The PDK used here is IHP SG13G2 with a modified .lib file: the timing, capacitance and power values were changed, while the .lef, .gds and wire RC files are unchanged. All results below are for the modified .lib, and differ from what the original PDK gives.

==> config.mk <==
export PLATFORM = ihp-sg13g2
export DESIGN_NAME = rl_fifo_ram_ctrl
export DESIGN_NICKNAME = d
export VERILOG_FILES = /design/src/rtl/rl_fifo_ram_pkg.sv /design/src/rtl/rl_fifo_ram_obuf.sv /design/src/rtl/rl_fifo_ram_ctrl.sv
export SDC_FILE = /design/constraint.sdc
export NUM_CORES = 1
export LEC_CHECK = 0
export BUFFER_PORTS_ARGS = -buffer_cell sg13g2_buf_2
export CORE_MARGIN = 25
export CORE_UTILIZATION = 45
export CTS_CLUSTER_SIZE = 8
export DETAILED_ROUTE_END_ITERATION = 10
export LIB_FILES = /design/modified/sg13g2_stdcell_typ_1p20V_25C.lib
export PLACE_DENSITY_LB_ADDON = 0.25
export RECOVER_POWER = 100
export REMOVE_ABC_BUFFERS = 1
export SYNTH_ARGS = -nofsm -noshare
export SYNTH_HDL_FRONTEND = slang
export SYNTH_SLANG_ARGS = --single-unit
==> constraint.sdc <==
create_clock -name clk_i -period 2.7 [get_ports clk_i]
set_clock_uncertainty 0.15 [all_clocks]
set_input_delay 0.135 -clock clk_i [delete_from_list [all_inputs] [get_ports clk_i]]
set_output_delay 0.135 -clock clk_i [all_outputs]
set_load 0.01 [all_outputs]
==> src/rtl/rl_fifo_ram_pkg.sv <==
// rl_fifo_ram_pkg
//   Shared helpers for the RAM-backed FIFO controller and its output buffer.
//   - be_width()  : byte-enable width for a given data width.
//   - ptr_width() : pointer width for a given RAM address width.
//                   The extra MSB is the wrap bit that tells full from empty.
package rl_fifo_ram_pkg;

  function automatic int be_width(input int dbits);
    return (dbits + 7) / 8;
  endfunction

  function automatic int ptr_width(input int abits);
    return abits + 1;
  endfunction

endpackage

==> src/rtl/rl_fifo_ram_obuf.sv <==
// rl_fifo_ram_obuf
//   Two-entry show-ahead output buffer (output register + skid register).
//   It hides the one-cycle registered-read latency of the RAM. The upstream
//   read-issue logic guarantees that a capture never arrives while both
//   entries are full and nothing pops.
// Ports:
//   clk        clock, rising edge
//   rst        synchronous clear of both valid bits (reset or flush)
//   cap_valid  a word arrives this cycle (RAM read data or fall-through)
//   cap_data   the arriving word
//   pop        consumer takes the output word this cycle
//   out_valid  output register holds a word
//   skid_valid skid register holds a word (always behind out)
//   out_data   output register contents
module rl_fifo_ram_obuf
  import rl_fifo_ram_pkg::*;
#(
  parameter int DBITS = 32
) (
  input  logic             clk,
  input  logic             rst,
  input  logic             cap_valid,
  input  logic [DBITS-1:0] cap_data,
  input  logic             pop,
  output logic             out_valid,
  output logic             skid_valid,
  output logic [DBITS-1:0] out_data
);

  logic [DBITS-1:0] skid_data;
  logic             cap_to_out;
  logic             cap_to_skid;

  // A capture lands in out only if out is free after this cycle's pop and
  // nothing older is waiting in skid; otherwise it queues behind in skid.
  assign cap_to_out  = cap_valid & ((!out_valid) | (pop & !skid_valid));
  assign cap_to_skid = cap_valid & ((pop & skid_valid) | (!pop & out_valid));

  always_ff @(posedge clk) begin
    if (rst) begin
      out_valid  <= 1'b0;
      skid_valid <= 1'b0;
    end else if (pop) begin
      if (skid_valid) begin
        out_valid  <= 1'b1;
        skid_valid <= cap_valid;
      end else begin
        out_valid  <= cap_valid;
      end
    end else if (cap_valid) begin
      if (!out_valid) out_valid  <= 1'b1;
      else            skid_valid <= 1'b1;
    end
  end

  // Data registers carry no reset; the valid bits qualify them.
  always_ff @(posedge clk) begin
    if (pop && skid_valid) out_data <= skid_data;
    else if (cap_to_out)   out_data <= cap_data;
    if (cap_to_skid)       skid_data <= cap_data;
  end

endmodule

==> src/rtl/rl_fifo_ram_ctrl.sv <==
// rl_fifo_ram_ctrl
//   Valid/ready FIFO controller in front of an external 1R1W block RAM with a
//   registered (1-cycle) read port. Owns both RAM ports, the pointers and a
//   2-entry output buffer, presenting a show-ahead stream downstream.
//   Capacity is 2**ABITS + 2 words.
//
//   Optional build macro RL_FIFO_RAM_CTRL_FALLTHROUGH_EN: when the FIFO is
//   drained, a pushed word bypasses the RAM and goes straight to the output
//   register (1-cycle latency instead of 3). Capacity and count_o unchanged.
//
// Ports:
//   clk_i, rst_i     clock, synchronous active-high reset
//   flush_i          synchronous clear of all contents
//   s_valid_i/s_ready_o/s_data_i   input stream
//   m_valid_o/m_ready_i/m_data_o   output stream (show-ahead)
//   count_o          words held (RAM + in-flight read + output buffer)
//   almost_full_o    count_o >= AFULL_LVL
//   ram_*            RAM write port (waddr/din/we/be) and read port
//                    (raddr out, dout back one cycle later)
module rl_fifo_ram_ctrl
  import rl_fifo_ram_pkg::*;
#(
  parameter int ABITS     = 4,
  parameter int DBITS     = 32,
  parameter int AFULL_LVL = 2**ABITS - 2
) (
  input  logic                       clk_i,
  input  logic                       rst_i,
  input  logic                       flush_i,
  input  logic                       s_valid_i,
  output logic                       s_ready_o,
  input  logic [DBITS-1:0]           s_data_i,
  output logic                       m_valid_o,
  input  logic                       m_ready_i,
  output logic [DBITS-1:0]           m_data_o,
  output logic [ABITS+1:0]           count_o,
  output logic                       almost_full_o,
  output logic [ABITS-1:0]           ram_waddr_o,
  output logic [DBITS-1:0]           ram_din_o,
  output logic                       ram_we_o,
  output logic [be_width(DBITS)-1:0] ram_be_o,
  output logic [ABITS-1:0]           ram_raddr_o,
  input  logic [DBITS-1:0]           ram_dout_i
);

  localparam int PW = ptr_width(ABITS);
  localparam int CW = ABITS + 2;
  typedef logic [PW-1:0] ptr_t;
  localparam ptr_t RAM_DEPTH = ptr_t'(2**ABITS);

  ptr_t             wr_ptr, rd_ptr, ram_cnt;
  logic             ram_full, ram_empty;
  logic             push, pop, ram_push, rd_en, ft, clr;
  logic             pending;
  logic             out_valid, skid_valid;
  logic [1:0]       occ;
  logic             cap_valid;
  logic [DBITS-1:0] cap_data;
  logic [CW-1:0]    count_q;

  assign clr       = rst_i | flush_i;

  // Wrap-bit pointers: difference is the RAM occupancy, modulo arithmetic
  // handles wrap-around without special cases.
  assign ram_cnt   = wr_ptr - rd_ptr;
  assign ram_full  = (ram_cnt == RAM_DEPTH);
  assign ram_empty = (wr_ptr == rd_ptr);

  // Ready depends on registered pointers only, so there is no comb path
  // from m_ready_i or s_valid_i.
  assign s_ready_o = !ram_full;
  assign push      = s_valid_i & s_ready_o;
  assign pop       = out_valid & m_ready_i;

`ifdef RL_FIFO_RAM_CTRL_FALLTHROUGH_EN
  // Bypass only when nothing older exists anywhere, so order is preserved.
  assign ft = push & ram_empty & !pending & !skid_valid & (!out_valid | pop);
`else
  assign ft = 1'b0;
`endif

  assign ram_push  = push & !ft;

  // Words already outside the RAM (or on their way out). A new read is
  // issued only if, after this cycle's pop, the buffer still has a free slot
  // for the returning data.
  assign occ   = {1'b0, out_valid} + {1'b0, skid_valid} + {1'b0, pending};
  assign rd_en = !ram_empty & ({1'b0, occ} < (3'd2 + {2'b0, pop}));

  // RAM ports. A word written at one edge is read at the earliest in the next
  // cycle, so the read never collides with a write to the same address.
  assign ram_we_o    = ram_push;
  assign ram_waddr_o = wr_ptr[ABITS-1:0];
  assign ram_din_o   = s_data_i;
  assign ram_be_o    = '1;
  assign ram_raddr_o = rd_ptr[ABITS-1:0];

  // pending and fall-through are mutually exclusive (ft requires !pending).
  assign cap_valid = pending | ft;
  assign cap_data  = ft ? s_data_i : ram_dout_i;

  always_ff @(posedge clk_i) begin
    if (clr) begin
      wr_ptr  <= '0;
      rd_ptr  <= '0;
      pending <= 1'b0;
      count_q <= '0;
    end else begin
      if (ram_push) wr_ptr <= wr_ptr + ptr_t'(1);
      if (rd_en)    rd_ptr <= rd_ptr + ptr_t'(1);
      pending <= rd_en;
      // Tracks ram_cnt + pending + out_valid + skid_valid incrementally.
      count_q <= count_q + CW'(push) - CW'(pop);
    end
  end

  // A read in flight at reset/flush is dropped: clr forces the buffer empty
  // and the stale data has nowhere to land since pending is cleared too.
  rl_fifo_ram_obuf #(
    .DBITS (DBITS)
  ) u_obuf (
    .clk        (clk_i),
    .rst        (clr),
    .cap_valid  (cap_valid),
    .cap_data   (cap_data),
    .pop        (pop),
    .out_valid  (out_valid),
    .skid_valid (skid_valid),
    .out_data   (m_data_o)
  );

  assign m_valid_o     = out_valid;
  assign count_o       = count_q;
  assign almost_full_o = (count_q >= CW'(AFULL_LVL));

endmodule
==> ihp-sg13g2_excerpts/config.mk <==
# Some lines of ihp-sg13g2/config.mk
# The design's config.mk overrides what is set with ?=.
export DONT_USE_CELLS += \
sg13g2_lgcp_1 \
sg13g2_sighold \
sg13g2_slgcp_1 \
sg13g2_dfrbp_2
export IO_PLACER_V ?= Metal2
export IO_PLACER_H ?= Metal3
export MIN_ROUTING_LAYER    ?= Metal2
export MAX_ROUTING_LAYER    ?= Metal5
==> ihp-sg13g2_excerpts/tech.lef <==
# Some lines of ihp-sg13g2/lef/sg13g2_tech.lef
LAYER Metal1
  TYPE ROUTING ;
  DIRECTION HORIZONTAL ;
  PITCH 0.42 ;
  WIDTH 0.16 ;
END Metal1
LAYER Metal2
  TYPE ROUTING ;
  DIRECTION VERTICAL ;
  PITCH 0.48 ;
  WIDTH 0.20 ;
END Metal2
LAYER Metal3
  TYPE ROUTING ;
  DIRECTION HORIZONTAL ;
  PITCH 0.42 ;
  WIDTH 0.20 ;
END Metal3
LAYER Metal4
  TYPE ROUTING ;
  DIRECTION VERTICAL ;
  PITCH 0.48 ;
  WIDTH 0.20 ;
END Metal4
LAYER Metal5
  TYPE ROUTING ;
  DIRECTION HORIZONTAL ;
  PITCH 0.42 ;
  WIDTH 0.20 ;
END Metal5
# Some lines of ihp-sg13g2/lef/sg13g2_stdcell.lef
SITE CoreSite
  CLASS CORE ;
  SIZE 0.48 BY 3.78 ;
END CoreSite
==> ihp-sg13g2_excerpts/setRC.tcl <==
# Some lines of ihp-sg13g2/setRC.tcl
# Resistance in kohm and capacitance in pF, per um of wire. Final timing uses extracted values instead.
set_layer_rc -layer Metal2 -resistance 2.53519E-03 -capacitance 1.69121E-04
set_layer_rc -layer Metal3 -resistance 1.54329E-03 -capacitance 1.82832E-04
set_layer_rc -layer Metal4 -resistance 6.31424E-04 -capacitance 1.66454E-04
set_layer_rc -layer Metal5 -resistance 6.84051E-04 -capacitance 8.57431E-05
set_wire_rc -signal -resistance 2.07259E-03 -capacitance 1.73072E-04
set_wire_rc -clock -resistance 2.48603E-03 -capacitance 1.44812E-04
==> ihp-sg13g2_excerpts/modified/cells.lib <==
/* modified .lib: these are not the original PDK's values */
/* An excerpt, not the whole library; the values are the modified ones that the flow read. It holds,
   for a selection of cell families, the type with the most total area after synthesis (run 1). It
   also covers part of the worst setup path after synthesis (run 1). Some of that path's arcs have
   their delay table, with only the index points near the path's slews and loads. Where several
   tables fit an arc's edges, the slowest sets its delay; tables that set no delay on this path are
   left out. The other tables are samples, cut to their first index points. Everything else is left
   out. */
/* /design/modified/sg13g2_stdcell_typ_1p20V_25C.lib (modified) */
library (sg13g2_stdcell_typ_1p20V_25C) {
  delay_model : table_lookup;
  capacitive_load_unit (1,pf);
  leakage_power_unit : "1pW";
  time_unit : "1ns";
  voltage_unit : "1V";
  input_threshold_pct_fall : 50;
  input_threshold_pct_rise : 50;
  nom_voltage : 1.2;
  output_threshold_pct_fall : 50;
  output_threshold_pct_rise : 50;
  slew_lower_threshold_pct_fall : 20;
  slew_lower_threshold_pct_rise : 20;
  slew_upper_threshold_pct_fall : 80;
  slew_upper_threshold_pct_rise : 80;
  power_lut_template (POWER_7x7ds1) {
    variable_1 : input_transition_time;
    variable_2 : total_output_net_capacitance;
  }
  lu_table_template (TIMING_DELAY_7x7ds1) {
    variable_1 : input_net_transition;
    variable_2 : total_output_net_capacitance;
  }
  power_lut_template (passive_POWER_7x1ds1) {
    variable_1 : input_transition_time;
  }
  cell (sg13g2_a21o_1) {
    area : 12.7008;
    pin (X) {
      direction : "output";
      function : "((A1*A2)+B1)";
      max_capacitance : 0.3;
      timing () {
        related_pin : "A2";
        timing_sense : positive_unate;
        timing_type : combinational;
        when : "!B1";
        cell_rise (TIMING_DELAY_7x7ds1) {
          index_1 ("0.0186, 0.0966");
          index_2 ("0.001, 0.0234");
          values ( \
            "0.0685996, 0.125775", \
            "0.0955079, 0.153027" \
          );
        }
      }
    }
    pin (A1) {
      direction : "input";
      capacitance : 0.00187513;
    }
    pin (A2) {
      direction : "input";
      capacitance : 0.00193706;
    }
    pin (B1) {
      direction : "input";
      capacitance : 0.00181582;
    }
  }
  cell (sg13g2_a21oi_1) {
    area : 9.072;
    cell_leakage_power : 188.887;
    pin (Y) {
      direction : "output";
      function : "!((A1*A2)+B1)";
      max_capacitance : 0.3;
    }
    pin (A1) {
      direction : "input";
      capacitance : 0.0020796;
    }
    pin (A2) {
      direction : "input";
      capacitance : 0.00210415;
    }
    pin (B1) {
      direction : "input";
      capacitance : 0.00198602;
    }
  }
  cell (sg13g2_and2_1) {
    area : 9.072;
    cell_leakage_power : 169.26;
    pin (X) {
      direction : "output";
      function : "(A*B)";
      max_capacitance : 0.3;
      timing () {
        related_pin : "A";
        timing_sense : positive_unate;
        timing_type : combinational;
        cell_rise (TIMING_DELAY_7x7ds1) {
          index_1 ("0.0186, 0.0966");
          index_2 ("0.001, 0.0234, 0.039");
          values ( \
            "0.079557, 0.162098, 0.214542", \
            "0.118185, 0.201894, 0.254246" \
          );
        }
      }
    }
    pin (A) {
      direction : "input";
      capacitance : 0.00170352;
    }
    pin (B) {
      direction : "input";
      capacitance : 0.0016992;
    }
  }
  cell (sg13g2_buf_1) {
    area : 7.2576;
    cell_leakage_power : 163.269;
    pin (X) {
      direction : "output";
      function : "A";
      max_capacitance : 0.3;
      internal_power () {
        related_pin : "A";
        rise_power (POWER_7x7ds1) {
          index_1 ("0.0186, 0.0966");
          index_2 ("0.001, 0.0234, 0.039");
          values ( \
            "0.00662873, 0.00710433, 0.00709211", \
            "0.00631394, 0.00670377, 0.00679286" \
          );
        }
      }
    }
    pin (A) {
      direction : "input";
      capacitance : 0.00153911;
    }
  }
  cell (sg13g2_buf_8) {
    area : 23.5872;
    pin (X) {
      direction : "output";
      function : "A";
      max_capacitance : 2.4;
      timing () {
        related_pin : "A";
        timing_sense : positive_unate;
        timing_type : combinational;
        cell_rise (TIMING_DELAY_7x7ds1) {
          index_1 ("0.0186, 0.0966, 0.174");
          index_2 ("0.001, 0.1872");
          values ( \
            "0.049166, 0.113266", \
            "0.0824371, 0.147572", \
            "0.104083, 0.170945" \
          );
        }
      }
    }
    pin (A) {
      direction : "input";
      capacitance : 0.00582473;
    }
  }
  cell (sg13g2_dfrbpq_1) {
    area : 48.9888;
    cell_leakage_power : 1163.98;
    pin (Q) {
      direction : "output";
      function : "IQ";
      max_capacitance : 0.3;
      timing () {
        related_pin : "CLK";
        timing_sense : non_unate;
        timing_type : rising_edge;
        cell_rise (TIMING_DELAY_7x7ds1) {
          index_1 ("0.0186, 0.0966, 0.174");
          index_2 ("0.001, 0.0234");
          values ( \
            "0.201642, 0.285807", \
            "0.250109, 0.335016", \
            "0.283222, 0.367973" \
          );
        }
      }
    }
    pin (CLK) {
      direction : "input";
      capacitance : 0.00227114;
      internal_power () {
        rise_power (passive_POWER_7x1ds1) {
          index_1 ("0.0186, 0.0966");
          values ( \
            "0.00773276, 0.00746235" \
          );
        }
      }
    }
    pin (D) {
      direction : "input";
      capacitance : 0.00116409;
    }
    pin (RESET_B) {
      direction : "input";
      capacitance : 0.00417106;
    }
    ff (IQ,IQN) {
      clear : "RESET_B'";
      clocked_on : "CLK";
      next_state : "D";
    }
  }
  cell (sg13g2_inv_1) {
    area : 5.4432;
    cell_leakage_power : 99.5451;
    pin (Y) {
      direction : "output";
      function : "!(A)";
      max_capacitance : 0.3;
      timing () {
        related_pin : "A";
        timing_sense : negative_unate;
        timing_type : combinational;
        cell_rise (TIMING_DELAY_7x7ds1) {
          index_1 ("0.0186, 0.0966, 0.174");
          index_2 ("0.001, 0.0234, 0.039");
          values ( \
            "0.0199478, 0.08235, 0.124293", \
            "0.0386384, 0.123558, 0.167172", \
            "0.0479755, 0.156199, 0.2049" \
          );
        }
      }
    }
    pin (A) {
      direction : "input";
      capacitance : 0.00252336;
    }
  }
  cell (sg13g2_mux2_1) {
    area : 18.144;
    cell_leakage_power : 495.141;
    pin (X) {
      direction : "output";
      function : "(!S*A0)+(S*A1)";
      max_capacitance : 0.3;
      timing () {
        related_pin : "S";
        timing_sense : negative_unate;
        timing_type : combinational;
        when : "(A0 * !A1)";
        cell_fall (TIMING_DELAY_7x7ds1) {
          index_1 ("0.0186, 0.0966");
          index_2 ("0.001, 0.0234, 0.039");
          values ( \
            "0.182961, 0.270183, 0.317871", \
            "0.227029, 0.314156, 0.362005" \
          );
        }
      }
      internal_power () {
        related_pin : "S";
        rise_power (POWER_7x7ds1) {
          index_1 ("0.0186, 0.0966, 0.174");
          index_2 ("0.001, 0.0234, 0.039");
          values ( \
            "0.00907677, 0.00945737, 0.00948487", \
            "0.00898543, 0.00934673, 0.00940513", \
            "0.00895423, 0.00924473, 0.00930633" \
          );
        }
      }
    }
    pin (A0) {
      direction : "input";
      capacitance : 0.00280836;
    }
    pin (A1) {
      direction : "input";
      capacitance : 0.00291346;
    }
    pin (S) {
      direction : "input";
      capacitance : 0.00510081;
    }
  }
  cell (sg13g2_nand2b_2) {
    area : 14.5152;
    pin (Y) {
      direction : "output";
      function : "!(!A_N*B)";
      max_capacitance : 0.6;
      timing () {
        related_pin : "A_N";
        timing_sense : positive_unate;
        timing_type : combinational;
        cell_rise (TIMING_DELAY_7x7ds1) {
          index_1 ("0.0186, 0.0966, 0.174");
          index_2 ("0.001, 0.0468");
          values ( \
            "0.0706164, 0.141679", \
            "0.111607, 0.183323", \
            "0.1393, 0.212193" \
          );
        }
      }
    }
    pin (A_N) {
      direction : "input";
      capacitance : 0.00189172;
    }
    pin (B) {
      direction : "input";
      capacitance : 0.00482947;
    }
  }
  cell (sg13g2_nand3_1) {
    area : 9.072;
    cell_leakage_power : 161.292;
    pin (Y) {
      direction : "output";
      function : "!(A*B*C)";
      max_capacitance : 0.3;
    }
    pin (A) {
      direction : "input";
      capacitance : 0.0024766;
    }
    pin (B) {
      direction : "input";
      capacitance : 0.00258816;
    }
    pin (C) {
      direction : "input";
      capacitance : 0.00256209;
    }
  }
  cell (sg13g2_nor2_1) {
    area : 7.2576;
    cell_leakage_power : 126.873;
    pin (Y) {
      direction : "output";
      function : "!(A+B)";
      max_capacitance : 0.3;
      timing () {
        related_pin : "A";
        timing_sense : negative_unate;
        timing_type : combinational;
        cell_rise (TIMING_DELAY_7x7ds1) {
          index_1 ("0.0186, 0.0966, 0.174");
          index_2 ("0.001, 0.0234");
          values ( \
            "0.030622, 0.126229", \
            "0.0478957, 0.148949", \
            "0.0572816, 0.168773" \
          );
        }
      }
    }
    pin (A) {
      direction : "input";
      capacitance : 0.00243254;
    }
    pin (B) {
      direction : "input";
      capacitance : 0.00233525;
    }
  }
  cell (sg13g2_o21ai_1) {
    area : 9.072;
    cell_leakage_power : 169.698;
    pin (Y) {
      direction : "output";
      function : "!((A1+A2)*B1)";
      max_capacitance : 0.3;
      timing () {
        related_pin : "A1";
        timing_sense : negative_unate;
        timing_type : combinational;
        cell_rise (TIMING_DELAY_7x7ds1) {
          index_1 ("0.0186, 0.0966");
          index_2 ("0.001, 0.0234");
          values ( \
            "0.0688467, 0.230336", \
            "0.0982087, 0.263713" \
          );
        }
      }
    }
    pin (A1) {
      direction : "input";
      capacitance : 0.00306811;
    }
    pin (A2) {
      direction : "input";
      capacitance : 0.00303995;
    }
    pin (B1) {
      direction : "input";
      capacitance : 0.00292076;
    }
  }
  cell (sg13g2_or3_1) {
    area : 12.7008;
    cell_leakage_power : 199.954;
    pin (X) {
      direction : "output";
      function : "(A+B+C)";
      max_capacitance : 0.3;
      timing () {
        related_pin : "A";
        timing_sense : positive_unate;
        timing_type : combinational;
        cell_rise (TIMING_DELAY_7x7ds1) {
          index_1 ("0.0186, 0.0966, 0.174");
          index_2 ("0.001, 0.0234, 0.039");
          values ( \
            "0.0626197, 0.128231, 0.17063", \
            "0.102279, 0.168273, 0.210633", \
            "0.129242, 0.196295, 0.238618" \
          );
        }
      }
    }
    pin (A) {
      direction : "input";
      capacitance : 0.00264611;
    }
    pin (B) {
      direction : "input";
      capacitance : 0.00257818;
    }
    pin (C) {
      direction : "input";
      capacitance : 0.00245114;
    }
  }
  cell (sg13g2_tiehi) {
    area : 7.2576;
    cell_leakage_power : 127.745;
    pin (L_HI) {
      direction : "output";
      function : "1";
    }
  }
  cell (sg13g2_xnor2_1) {
    area : 14.5152;
    cell_leakage_power : 249.302;
    pin (Y) {
      direction : "output";
      function : "!(A^B)";
      max_capacitance : 0.3;
    }
    pin (A) {
      direction : "input";
      capacitance : 0.00432878;
    }
    pin (B) {
      direction : "input";
      capacitance : 0.003918;
    }
  }
  cell (sg13g2_xor2_1) {
    area : 14.5152;
    pin (X) {
      direction : "output";
      function : "(A^B)";
      max_capacitance : 0.3;
      timing () {
        related_pin : "A";
        timing_sense : positive_unate;
        timing_type : combinational;
        when : "!B";
        cell_rise (TIMING_DELAY_7x7ds1) {
          index_1 ("0.0186, 0.0966");
          index_2 ("0.001, 0.0234");
          values ( \
            "0.0617784, 0.17685", \
            "0.0934837, 0.207973" \
          );
        }
      }
    }
    pin (A) {
      direction : "input";
      capacitance : 0.00442386;
    }
    pin (B) {
      direction : "input";
      capacitance : 0.00395442;
    }
  }
}
# results with the modified .lib
# Use of the excerpt's cells after synthesis (run 1)
# cell_type n total_area_um2
set synth_cell_usage {}
lappend synth_cell_usage {dfrbpq_1 83 4066.1}
lappend synth_cell_usage {mux2_1 107 1941.4}
lappend synth_cell_usage {buf_1 59 428.2}
lappend synth_cell_usage {nor2_1 18 130.6}
lappend synth_cell_usage {nand3_1 10 90.7}
lappend synth_cell_usage {and2_1 9 81.6}
lappend synth_cell_usage {xnor2_1 5 72.6}
lappend synth_cell_usage {xor2_1 5 72.6}
lappend synth_cell_usage {a21oi_1 7 63.5}
lappend synth_cell_usage {or3_1 5 63.5}
lappend synth_cell_usage {buf_8 2 47.2}
lappend synth_cell_usage {o21ai_1 5 45.4}
lappend synth_cell_usage {inv_1 6 32.7}
lappend synth_cell_usage {nand2b_2 2 29.0}
lappend synth_cell_usage {a21o_1 1 12.7}
lappend synth_cell_usage {tiehi 1 7.3}
lappend synth_cell_usage {{types not in the excerpt (14)} 31 297.5}
lappend synth_cell_usage {{all cells} 356 7482.5}

# Slew, load and delay along the worst setup path after synthesis (run 1)
# Ideal clock, no wire load.
dict set report synth_path_start {
  kind {register -> register}
  launch_clock_arrival_ns 0.0000
}
# cell_type arc edge_in_out in_slew_ns fanout load_cap_pF cell_delay_ns
set synth_arcs {}
lappend synth_arcs {dfrbpq_1 {CLK -> Q} {rise -> rise} 0.0000 7 0.0163 0.2476}
lappend synth_arcs {nand2b_2 {A_N -> Y} {rise -> rise} 0.0981 3 0.0092 0.1249}
lappend synth_arcs {nand3_1 {A -> Y} {rise -> fall} 0.0434 1 0.0020 0.0606}
lappend synth_arcs {a22oi_1 {B1 -> Y} {fall -> rise} 0.0481 1 0.0045 0.0724}
lappend synth_arcs {xor2_1 {A -> X} {rise -> rise} 0.0659 2 0.0046 0.0996}
lappend synth_arcs {a21o_1 {A2 -> X} {rise -> rise} 0.0596 1 0.0059 0.0953}
lappend synth_arcs {buf_8 {A -> X} {rise -> rise} 0.0338 6 0.0284 0.0651}
lappend synth_arcs {mux2_1 {S -> X} {rise -> fall} 0.0248 1 0.0050 0.2023}
lappend synth_arcs {mux2_1 {S -> X} {fall -> rise} 0.0558 1 0.0012 0.1741}
dict set report synth_path_end {
  arrival_time_ns 1.1420
  required_time_ns 2.3950
  path_slack_ns 1.2529
}

# results with the modified .lib
==> run summary, run 1 <==
• 46.8% — starting density of the core
• done — CTS tree
• 920 ps — reg-to-reg setup timing slack
• sg13g2_mux2_1 (107), sg13g2_tiehi (87), sg13g2_dfrbpq_1 (83) — most frequent cells in the layout
• 5 — depth of the most critical reg-to-reg path
• 1 — count of synthesis-stage warnings from yosys
• 1500 ps — data arrival time of the critical path
• reg -> out — Critical Setup Path Class
• 8500 um^2 — Area after DPL
• 0 — Remaining Overflow, GRT
• 0 — count of nets left with antenna violations after detail routing
• 10.2% — proportion of layout cells with a drive suffix above 1
• 9450 um^2 — final std cell area, no fill
• 6.23% — global-route usage over all layers
• 100 — DR iter-0 viols
• 4070 um^2 — storage element area
• primary output — endpoint class of the critical path
• 0 — maxcap violations
• 81.7% — Slew headroom
• 30 ps — clock transition at the registers of the reported paths
• 948 ps — worst setup timing slack at the placement stage
• 1.94% — post-synthesis share of cell area spent on xor and xnor gates
• 855 — number of filler cells placed in the layout
• count_o[0]$_SDFF_PP0_ — Min-Delay Endpoint
• 0 ps — sum of negative setup slack
• 17 — largest net degree at the start of global routing
• 54.3% — share of the synthesized area in the top cell type
• 33 — num rows
• 30 — post-synth cell types
• 3217 — via count of the first global-routing pass
• 0 — antenna violations before repair
• 250 ps — clock insertion delay at the later pin of the skew report
• 0.00263 W — Final Total Pwr
• 0.552 — routability congestion estimate
• 0 — number of max-slew violations in the final report
• 59.1% — share of the core filled with cells
• 30.4% — share of total power in the clock network
• 459 ps — worst slew pin tran
• 25.9% — fraction of synthesized area in multiplexers
• u_obuf.skid_valid$_SDFFE_PP0P_ — worst r2r src
• 0 — post-route DRC violation count
• 5 — hold path depth
• finished, violations left — run status
• sg13g2_mux2_1 — most common cell after layout, fill and taps aside
• 21.0 um^2 — average instance area after synthesis
• 86 — Port Buf Inserts
• sg13g2_dfrbpq_1 — top flip-flop cell by instance count after synthesis
• 278 nW/um^2 — Pwr Density
• 83 — clock net sink count
• 356 — Syn Inst Count
• 21.8 mm — global-route wire length before repair
• in -> reg — Worst Hold Class
• 4 — total number of H-tree levels
• 981 nW — static power due to leakage
• 83 — number of synthesized register bits
• 14.4 mm — sum of routed wire length over all layers
• 19.3% — fraction of power spent switching nets
• 66.2% — ratio of final minimum period to clock period
• sg13g2_dfrbpq_1 — cell taking the most area after synthesis
• 2880 — vias
• 2850 um^2 — area occupied by multi-input gates
• 15.5% — portion of total power attributed to combinational logic
• 0 — diodes inserted
• 2410 ps — Critical Path RT
• 5.27 — per-cell via count in the routed design
• s_valid_i — launch point of the worst hold path
• 605 — number of nets in the layout
• 2.16% — compound-cell area share of the yosys netlist
• sg13g2_dfrbpq_1 (54%), sg13g2_mux2_1 (26%), sg13g2_buf_1 (5.7%), sg13g2_nor2_1 (1.7%), sg13g2_nand3_1 (1.2%) — Area contributors post-synth
• 912 ps — setup slack after layout
• 0 — total number of tap cells
• sg13g2_buf_4 — Root Buffer Master
• 54.3% — post-synthesis sequential area ratio
• 54.1% — power share of the sequential group
• flip-flop — startpoint types
• 1790 ps — crit path time final
• 8.17% — simple-gate share of the synthesized area
• 0.00212 W — design internal power
• no — unrepaired setup endpoints after global routing
• 0.559 GHz — Peak Freq
• 16000 um^2 — Core Region
• 17 — Num CTS Buffers
• 155 — count of pins on the block boundary
• 32000 um^2 — Die Footprint
• 0 — Resize count post-CTS
• 26.3 um — post-detailed-route wirelength per cell
• u_obuf.out_data[7]$_DFFE_PP_ — R2R Path End
• 179 um — die height
• 2 — maximum count of clock buffers along a single path
• 0.00239 V — worst vdd rail ir drop
• max-fanout violations — failing checks
• 0 — Hold Fails Final Rpt
• 26.4% — post-synthesis to final-layout area growth
• 1 — number of max-fanout violations in the final report
• 5 — detailed-routing iteration count for the pre-antenna-repair pass
• 0 — Setup violations, final
• 0.000509 W — net switching power figure
• 10.9 mm — HPWL after detailed placement
• 179 um — die outline width
• 7480 um^2 — Post-Synthesis Cell Area
• multiplexers — combinational family with the most area after synthesis
• 8 — maximum fanout count along the critical path
## flip-flops by register name, summed over array words and instances (netlist names)
register	flops
pending	1
u_obuf.skid_data	32
rd_ptr	5
u_obuf.out_data	32
u_obuf.skid_valid	1
count_o	6
u_obuf.out_valid	1
wr_ptr	5
## routing by layer
| layer | part of all wire (%) | vias to the layer above | wire, um | GRT usage, % |
|---|---|---|---|---|
| Metal1 | - | 1520 | - | - |
| Metal2 | 51 | 1275 | 7340 | 14.4 |
| Metal3 | 45 | 53 | 6490 | 10.2 |
| Metal4 | 0.95 | 32 | 137 | 0 |
| Metal5 | 3.1 | - | 442 | 0.673 |
## cell families after synthesis
group,Yosys count
flip-flops,83
AO/OA/AOI/OAI,16
AND/OR/NAND/NOR,68
buffers and inverters,71
multiplexers,107
other,1
XOR/XNOR,10
## area by class of cell
class                      instances  area share (%)
sequential                        83            43.0
multi-input combinational        201            30.2
timing repair buffer             140            14.9
tie                               87            6.68
clock buffer                      17            4.15
clock inverter                    13           0.748
inverter                           6           0.345
## cells in the mapped netlist, types with 2 or more instances
cell type / count
sg13g2_a21oi_1: 7
sg13g2_and2_1: 9
sg13g2_buf_1: 59
sg13g2_buf_2: 3
sg13g2_buf_8: 2
sg13g2_dfrbpq_1: 83
sg13g2_inv_1: 6
sg13g2_mux2_1: 107
sg13g2_nand2_1: 7
sg13g2_nand2b_1: 3
sg13g2_nand2b_2: 2
sg13g2_nand3_1: 10
sg13g2_nand4_1: 2
sg13g2_nor2_1: 18
sg13g2_nor2b_1: 3
sg13g2_o21ai_1: 5
sg13g2_or2_1: 5
sg13g2_or3_1: 5
sg13g2_xnor2_1: 5
sg13g2_xor2_1: 5
## power by group through the flow
stage / logic (W) / clock network, W / registers [W]
2_1_floorplan: 0.000154 / 0 / 0.00147
3_3_place_gp: 0.000428 / 0 / 0.00143
3_5_place_dp: 0.000431 / 0 / 0.00144
4_1_cts: 0.000470 / 0.000822 / 0.00143
5_1_grt: 0.000459 / 0.000870 / 0.00145
6_report: 0.000408 / 0.000799 / 0.00142
## worst max-delay path, stage by stage (launching register included)
cell	delay [ps]
sg13g2_dfrbpq_1	310
sg13g2_nand2b_1	140
sg13g2_nand3_1	100
sg13g2_nor4_1	180
sg13g2_a21o_1	230
sg13g2_buf_1	180
sg13g2_inv_1	50
sg13g2_buf_1	80
## per-stage QoR
stage	hold WS (ps)	std cells
2_1_floorplan	118	377
3_3_place_gp	121	481
3_5_place_dp	121	481
4_1_cts	94.1	547
5_1_grt	117	547
6_report	106	547
## worst max-delay path by stage
stage,start,endpoint,slack (ps)
after floorplan,u_obuf.out_valid$_SDFFE_PP0P_,u_obuf.out_data[0]$_DFFE_PP_,380
after global placement,u_obuf.skid_valid$_SDFFE_PP0P_,u_obuf.out_data[19]$_DFFE_PP_,990
after detailed placement,u_obuf.skid_valid$_SDFFE_PP0P_,u_obuf.out_data[7]$_DFFE_PP_,950
after CTS,wr_ptr[2]$_SDFFE_PP0P_,ram_we_o,910
after global routing,wr_ptr[2]$_SDFFE_PP0P_,ram_we_o,740
final,wr_ptr[2]$_SDFFE_PP0P_,ram_we_o,910
## repair_timing
item                                    4_1_cts  5_1_grt
hold buffers                                 36        0
hold endpoints to repair                     38        0
setup buffers                                 0        0
endpoints found under the setup margin        0        0
Power figures use the tool's default switching activity.
==> inputs of run 2 (changes only) <==
clock period = 1.6 ns   (was 2.7 ns; I/O delays follow)
# results with the modified .lib
==> run summary, run 2 (synthesized netlist as in run 1, its figures left out) <==
• 495 — Inst Count DP, +2.9%
• reg -> reg — Critical Setup Path Class
• 16000 um^2 — Core Region, unchanged
• 1 — count of buffering cells on the critical path with inverters included, -2
• 1460 ps — data arrival time of the critical path, -40 ps
• 46.8% — starting density of the core, unchanged
• 567 — non-filler cells, final, +3.7%
• 126 — DR iter-0 viols, +26%
• 4 — total number of H-tree levels, unchanged
• 5.22 — per-cell via count in the routed design, -0.88%
• 15.9% — proportion of layout cells with a drive suffix above 1, +5.6 points
• 15.8% — portion of total power attributed to combinational logic, +0.3 points
• 0.000886 W — net switching power figure, +74%
• max-fanout violations — failing checks
• 250 ps — clock insertion delay at the later pin of the skew report, about the same
• 17 — largest net degree at the start of global routing, unchanged
• wr_ptr[1]$_SDFFE_PP0P_ — worst setup path startpoint
• 8 — depth of the most critical reg-to-reg path, +3
• sg13g2_mux2_1 — critical path's most frequent cell
• 89.5% — Slew headroom, +7.8 points
• 1520 ps — crit path time final
• 3 — maximum fanout count along the critical path, -5
• count_o[2]$_SDFF_PP0_ — R2R Path End
• 94.8% — ratio of final minimum period to clock period
• 29.4% — post-synthesis to final-layout area growth
• 463 nW/um^2 — Pwr Density, +66%
• 240 ps — largest incremental delay on the critical path, -70 ps
• 0 — Remaining Overflow, GRT, unchanged
• 17 — Num CTS Buffers, unchanged
• 30.4% — share of total power in the clock network, about the same
• 19.8% — fraction of power spent switching nets, +0.44 points
• 0 — number of max-slew violations in the final report, unchanged
• 179 um — die height, unchanged
• 155 — count of pins on the block boundary, unchanged
• 0 — Hold Fails Final Rpt, unchanged
• 625 — number of nets in the layout, +3.3%
• 0.548 — routability congestion estimate, -0.72%
• 86 — Port Buf Inserts, unchanged
• 828 — number of filler cells placed in the layout, -3.2%
• 961 nW — static power due to leakage, -2.0%
• 0.00283 V — worst vdd rail ir drop, +18%
• flip-flop — startpoint types
• 9680 um^2 — final std cell area, no fill, +2.4%
• 8610 um^2 — Area after DPL, +1.3%
• 6.39% — global-route usage over all layers, +0.16 points
• yes — unrepaired setup endpoints after global routing
• 80 ps — reg-to-reg setup timing slack, -840 ps
• 2959 — vias, +2.7%
• 0.659 GHz — Peak Freq
• 8 — total number of cells along the worst setup path, +1
• sg13g2_mux2_1 — most common cell after layout, fill and taps aside
• 6 — detailed-routing iteration count for the pre-antenna-repair pass, +1
• multiplexers — CP top delay family
• 264 ps — worst slew pin tran, -195 ps
• 14.7 mm — sum of routed wire length over all layers, +2.3%
• 0 — post-route DRC violation count, unchanged
• 1550 ps — Critical Path RT, -860 ps
• in -> out — Worst Hold Class
• 11.0 mm — HPWL after detailed placement, +0.70%
• 26.0 um — post-detailed-route wirelength per cell, -1.3%
• finished, violations left — run status
• sg13g2_dfrbpq_2 — highest-delay cell along the critical path
• 0 — maxcap violations, unchanged
• 22.1 mm — global-route wire length before repair, +1.4%
• done — CTS tree
• 0.00359 W — design internal power, +69%
• 0 — antenna violations before repair, unchanged
• 0 — Setup violations, final, unchanged
• 53.7% — power share of the sequential group, -0.4 points
• 83 — clock net sink count, unchanged
• 33 — num rows, unchanged
• 0 — total number of tap cells, unchanged
• wr_ptr[1]$_SDFFE_PP0P_ — worst r2r src
• 1 — number of max-fanout violations in the final report, unchanged
• 30 ps — clock transition at the registers of the reported paths, about the same
• flip-flop — endpoint class of the critical path
• count_o[2]$_SDFF_PP0_ — worst setup path end
• 0 — diodes inserted, unchanged
• 2 — maximum count of clock buffers along a single path, unchanged
• 32000 um^2 — Die Footprint, unchanged
• sg13g2_mux2_1 (107), sg13g2_tiehi (87), sg13g2_dfrbpq_1 (78) — most frequent cells in the layout
• nand2b_1, nand3_1, a22oi_1, xor2_1, a21o_2, buf_2, mux2_1, mux2_1 — worst-path cell chain
• 0 — count of nets left with antenna violations after detail routing, unchanged
• 0.00448 W — Final Total Pwr, +70%
• 179 um — die outline width, unchanged
• 3201 — via count of the first global-routing pass, -0.50%
• sg13g2_buf_4 — Root Buffer Master
## run 2: cell count changes in the layout (fill, tap and decap cells not counted), sizes merged
cell / previous run / this run
buf: 121 / 141
## run 2: what timing repair did
| item | CTS | global route |
|---|---|---|
| hold endpoints to repair | 37 | 0 |
| setup buffers | 2 | 4 |
| pin swaps | 1 | 2 |
| endpoints found under the setup margin | 4 | 7 |
| gates resized for setup | 3 | 8 |
| hold buffers | 36 | 0 |
## run 2: area by class of cell
class	count	area (um^2)	share of cell area (%)
clock buffer	17	392	4.05
multi-input combinational	201	2870	29.7
tie	87	631	6.52
timing repair buffer	160	1610	16.6
clock inverter	13	70.8	0.731
sequential	83	4080	42.1
inverter	6	32.7	0.337
## run 2: worst min path at each step
stage / start / endpoint / slack (ps) / cells after the start
finish: s_data_i[15] / ram_din_o[15] / 10 / 0
global route: s_data_i[9] / ram_din_o[9] / 10 / 0
CTS: s_valid_i / count_o[0]$_SDFF_PP0_ / 2 / 6
detailed placement: s_data_i[0] / ram_din_o[0] / 10 / 0
global placement: s_data_i[0] / ram_din_o[0] / 10 / 0
floorplan: s_data_i[0] / ram_din_o[0] / 10 / 0
## run 2: power groups by stage
| stage | registers [W] | logic, W | clock network, W |
|---|---|---|---|
| finish | 0.00241 | 0.000710 | 0.00136 |
| global route | 0.00245 | 0.000789 | 0.00148 |
| CTS | 0.00241 | 0.000797 | 0.00140 |
| detailed placement | 0.00243 | 0.000728 | 0 |
| global placement | 0.00242 | 0.000720 | 0 |
| floorplan | 0.00248 | 0.000259 | 0 |
## run 2: stage by stage
stage / util (%) / TNS (ps) / hold WS (ps) / worst slack (ps)
after floorplan: - / -40890 / 10.0 / -718
after global placement: 53.9 / 0 / 10.6 / 61.2
after detailed placement: 53.9 / -1.17 / 10.6 / -1.17
after CTS: 60.6 / 0 / 2.46 / 7.88
after global routing: 60.5 / 0 / 10.4 / 1.66
final: 60.5 / 0 / 10.2 / 82.5
## run 2: routing by layer
metal   vias up  GRT usage [%]  wire length [um]
Metal2     1293           15.2              7650
Metal3       70           10.2              6480
Metal1     1570              -                 -
Metal4       26              0               222
Metal5        -          0.673               391
## run 2: worst reg2reg max path, delay by kind of cell, from the launching register on
family / cells / stage delay, ps
buffers and inverters: 1 / 80
flip-flops: 1 / 240
AO/OA/AOI/OAI: 2 / 180
multiplexers: 2 / 410
AND/OR/NAND/NOR: 2 / 180
XOR/XNOR: 1 / 120
==> inputs of run 3 (changes only) <==
CORE_UTILIZATION = 46   (was 45)
GPL_ROUTABILITY_DRIVEN = 1   (was default)
PLACE_DENSITY_LB_ADDON = 0.1   (was 0.25)
# results with the modified .lib
==> run summary, run 3 (synthesized netlist as in run 1, its figures left out) <==
• finished, violations left — run status
• max-fanout violations — failing checks
• 14.3 mm — sum of routed wire length over all layers, -3.2%
• 0 — diodes inserted, unchanged
• sg13g2_mux2_1 — most common cell after layout, fill and taps aside
• 0 — Setup violations, final, unchanged
• 2 — maximum count of clock buffers along a single path, unchanged
• 31500 um^2 — Die Footprint, -1.6%
• reg -> reg — Critical Setup Path Class
• 95.5% — ratio of final minimum period to clock period, +0.62 points
• 464 nW/um^2 — Pwr Density, +0.13%
• 155 — count of pins on the block boundary, unchanged
• 178 um — die outline width, -0.79%
• 72.5 ps — setup slack after layout, -9.99 ps
• sg13g2_buf_4 — Root Buffer Master
• 70 ps — reg-to-reg setup timing slack, about the same
• 12.1% — proportion of layout cells with a drive suffix above 1, -3.8 points
• 0.655 GHz — Peak Freq, -0.65%
• 6 — maximum fanout count along the critical path, +3
• 83 — clock net sink count, unchanged
• 0 — Remaining Overflow, GRT, unchanged
• 857 — number of filler cells placed in the layout, +3.5%
• 0 — total number of tap cells, unchanged
• 0 — number of max-slew violations in the final report, unchanged
• 0 — maxcap violations, unchanged
• 4 — total number of H-tree levels, unchanged
• 0 — Hold Fails Final Rpt, unchanged
• 90.4% — Slew headroom, +0.96 points
• sg13g2_mux2_1 (107), sg13g2_tiehi (87), sg13g2_dfrbpq_1 (82) — most frequent cells in the layout
• 1550 ps — Critical Path RT, about the same
• flip-flop — startpoint types
• 25.3 um — post-detailed-route wirelength per cell, -2.7%
• 3194 — via count of the first global-routing pass, -0.22%
• 250 ps — clock insertion delay at the later pin of the skew report, about the same
• 136 — DR iter-0 viols, +7.9%
• in -> out — Worst Hold Class
• 622 — number of nets in the layout, -0.48%
• 2912 — vias, -1.6%
• 30 ps — clock transition at the registers of the reported paths, about the same
• 0.0104 V — worst vdd rail ir drop, +270%
• 5.16 — per-cell via count in the routed design, -1.1%
• 921 nW — static power due to leakage, -4.1%
• 21.2 mm — global-route wire length before repair, -3.9%
• 60.9% — share of the core filled with cells, +0.32 points
• 9.94 ps — worst setup timing slack at the placement stage, +11.1 ps
• 178 um — die height, -0.79%
• 17 — largest net degree at the start of global routing, unchanged
• 28.6% — post-synthesis to final-layout area growth
• 4 — detailed-routing iteration count for the pre-antenna-repair pass, -2
• 17 — Num CTS Buffers, unchanged
• 0.536 — routability congestion estimate, -2.3%
• 1 — number of max-fanout violations in the final report, unchanged
• 1470 ps — data arrival time of the critical path, about the same
• 47.3% — starting density of the core, +0.53 points
• 1530 ps — crit path time final, +9.99 ps
• 0 — antenna violations before repair, unchanged
• 240 ps — worst slew pin tran, -24.0 ps
• 10.8 mm — HPWL after detailed placement, -1.7%
• 15800 um^2 — Core Region, -1.1%
• 33 — num rows, unchanged
• done — CTS tree
• flip-flop — endpoint class of the critical path
• 0 — post-route DRC violation count, unchanged
• 0 — count of nets left with antenna violations after detail routing, unchanged
• 86 — Port Buf Inserts, unchanged
• 6.18% — global-route usage over all layers, -0.21 points
==> run 3: cell types whose count changed in the layout (fill, tap and decap cells not counted), sizes merged <==
cell         previous run  this run
dlygate4sd3            36        37
buf                   141       137
==> run 3: routing by layer <==
layer	track usage (%)	vias up	wire length (um)
Metal1	-	1560	-
Metal2	14.4	1292	7530
Metal3	10.1	36	6310
Metal4	0	24	55
Metal5	0.562	-	373
==> run 3: worst paths after layout <==
path                                               end                    from  depth (start not counted)
worst max register to register  wr_ptr[4]$_SDFFE_PP0P_  rd_ptr[2]$_SDFFE_PP0P_                          9
worst min-delay path                     ram_din_o[10]            s_data_i[10]                          0
worst max-delay path            wr_ptr[4]$_SDFFE_PP0P_  rd_ptr[2]$_SDFFE_PP0P_                          9
worst min register to register  rd_ptr[4]$_SDFFE_PP0P_  rd_ptr[4]$_SDFFE_PP0P_                          2
==> run 3: where the power goes <==
part,switching [W],internal (W)
logic,0.000292,0.000405
registers,0.000100,0.00230
clock network,0.000480,0.000885
total,0.000872,0.00359
==> run 3: per-stage QoR <==
stage	hold slack, ps	setup TNS (ps)	instances	area [um^2]	total power [W]
floorplan	10.0	-40890	377	7590	0.00274
global placement	10.6	0	495	8610	0.00314
detailed placement	10.6	0	495	8610	0.00316
CTS	10.6	0	562	9680	0.00462
global route	10.5	-45.0	564	9620	0.00471
finish	10.2	0	564	9620	0.00446
==> run 3: timing repair <==
action	4_1_cts	5_1_grt
hold endpoints to repair	36	0
hold buffers	37	0
pin swaps	0	1
setup buffers	0	2
endpoints found under the setup margin	1	10
resized for setup	1	3
==> run 3: worst max-delay path, cell delays in order, from the launching register on <==
cell and delay [ps]:
sg13g2_dfrbpq_1 260, sg13g2_buf_2 100, sg13g2_nand2b_2 70, sg13g2_a21oi_2 50, sg13g2_a22oi_1 50, sg13g2_xor2_1 100
sg13g2_a21o_2 170, sg13g2_buf_1 100, sg13g2_nor3_1 100, sg13g2_mux2_1 230
==> run 3: cell type report <==
class	count	area [um^2]	share of cell area [%]
clock buffer	17	392	4.07
clock inverter	13	70.8	0.735
inverter	6	32.7	0.339
multi-input combinational	201	2870	29.9
sequential	83	4070	42.3
tie	87	631	6.56
timing repair buffer	157	1550	16.2
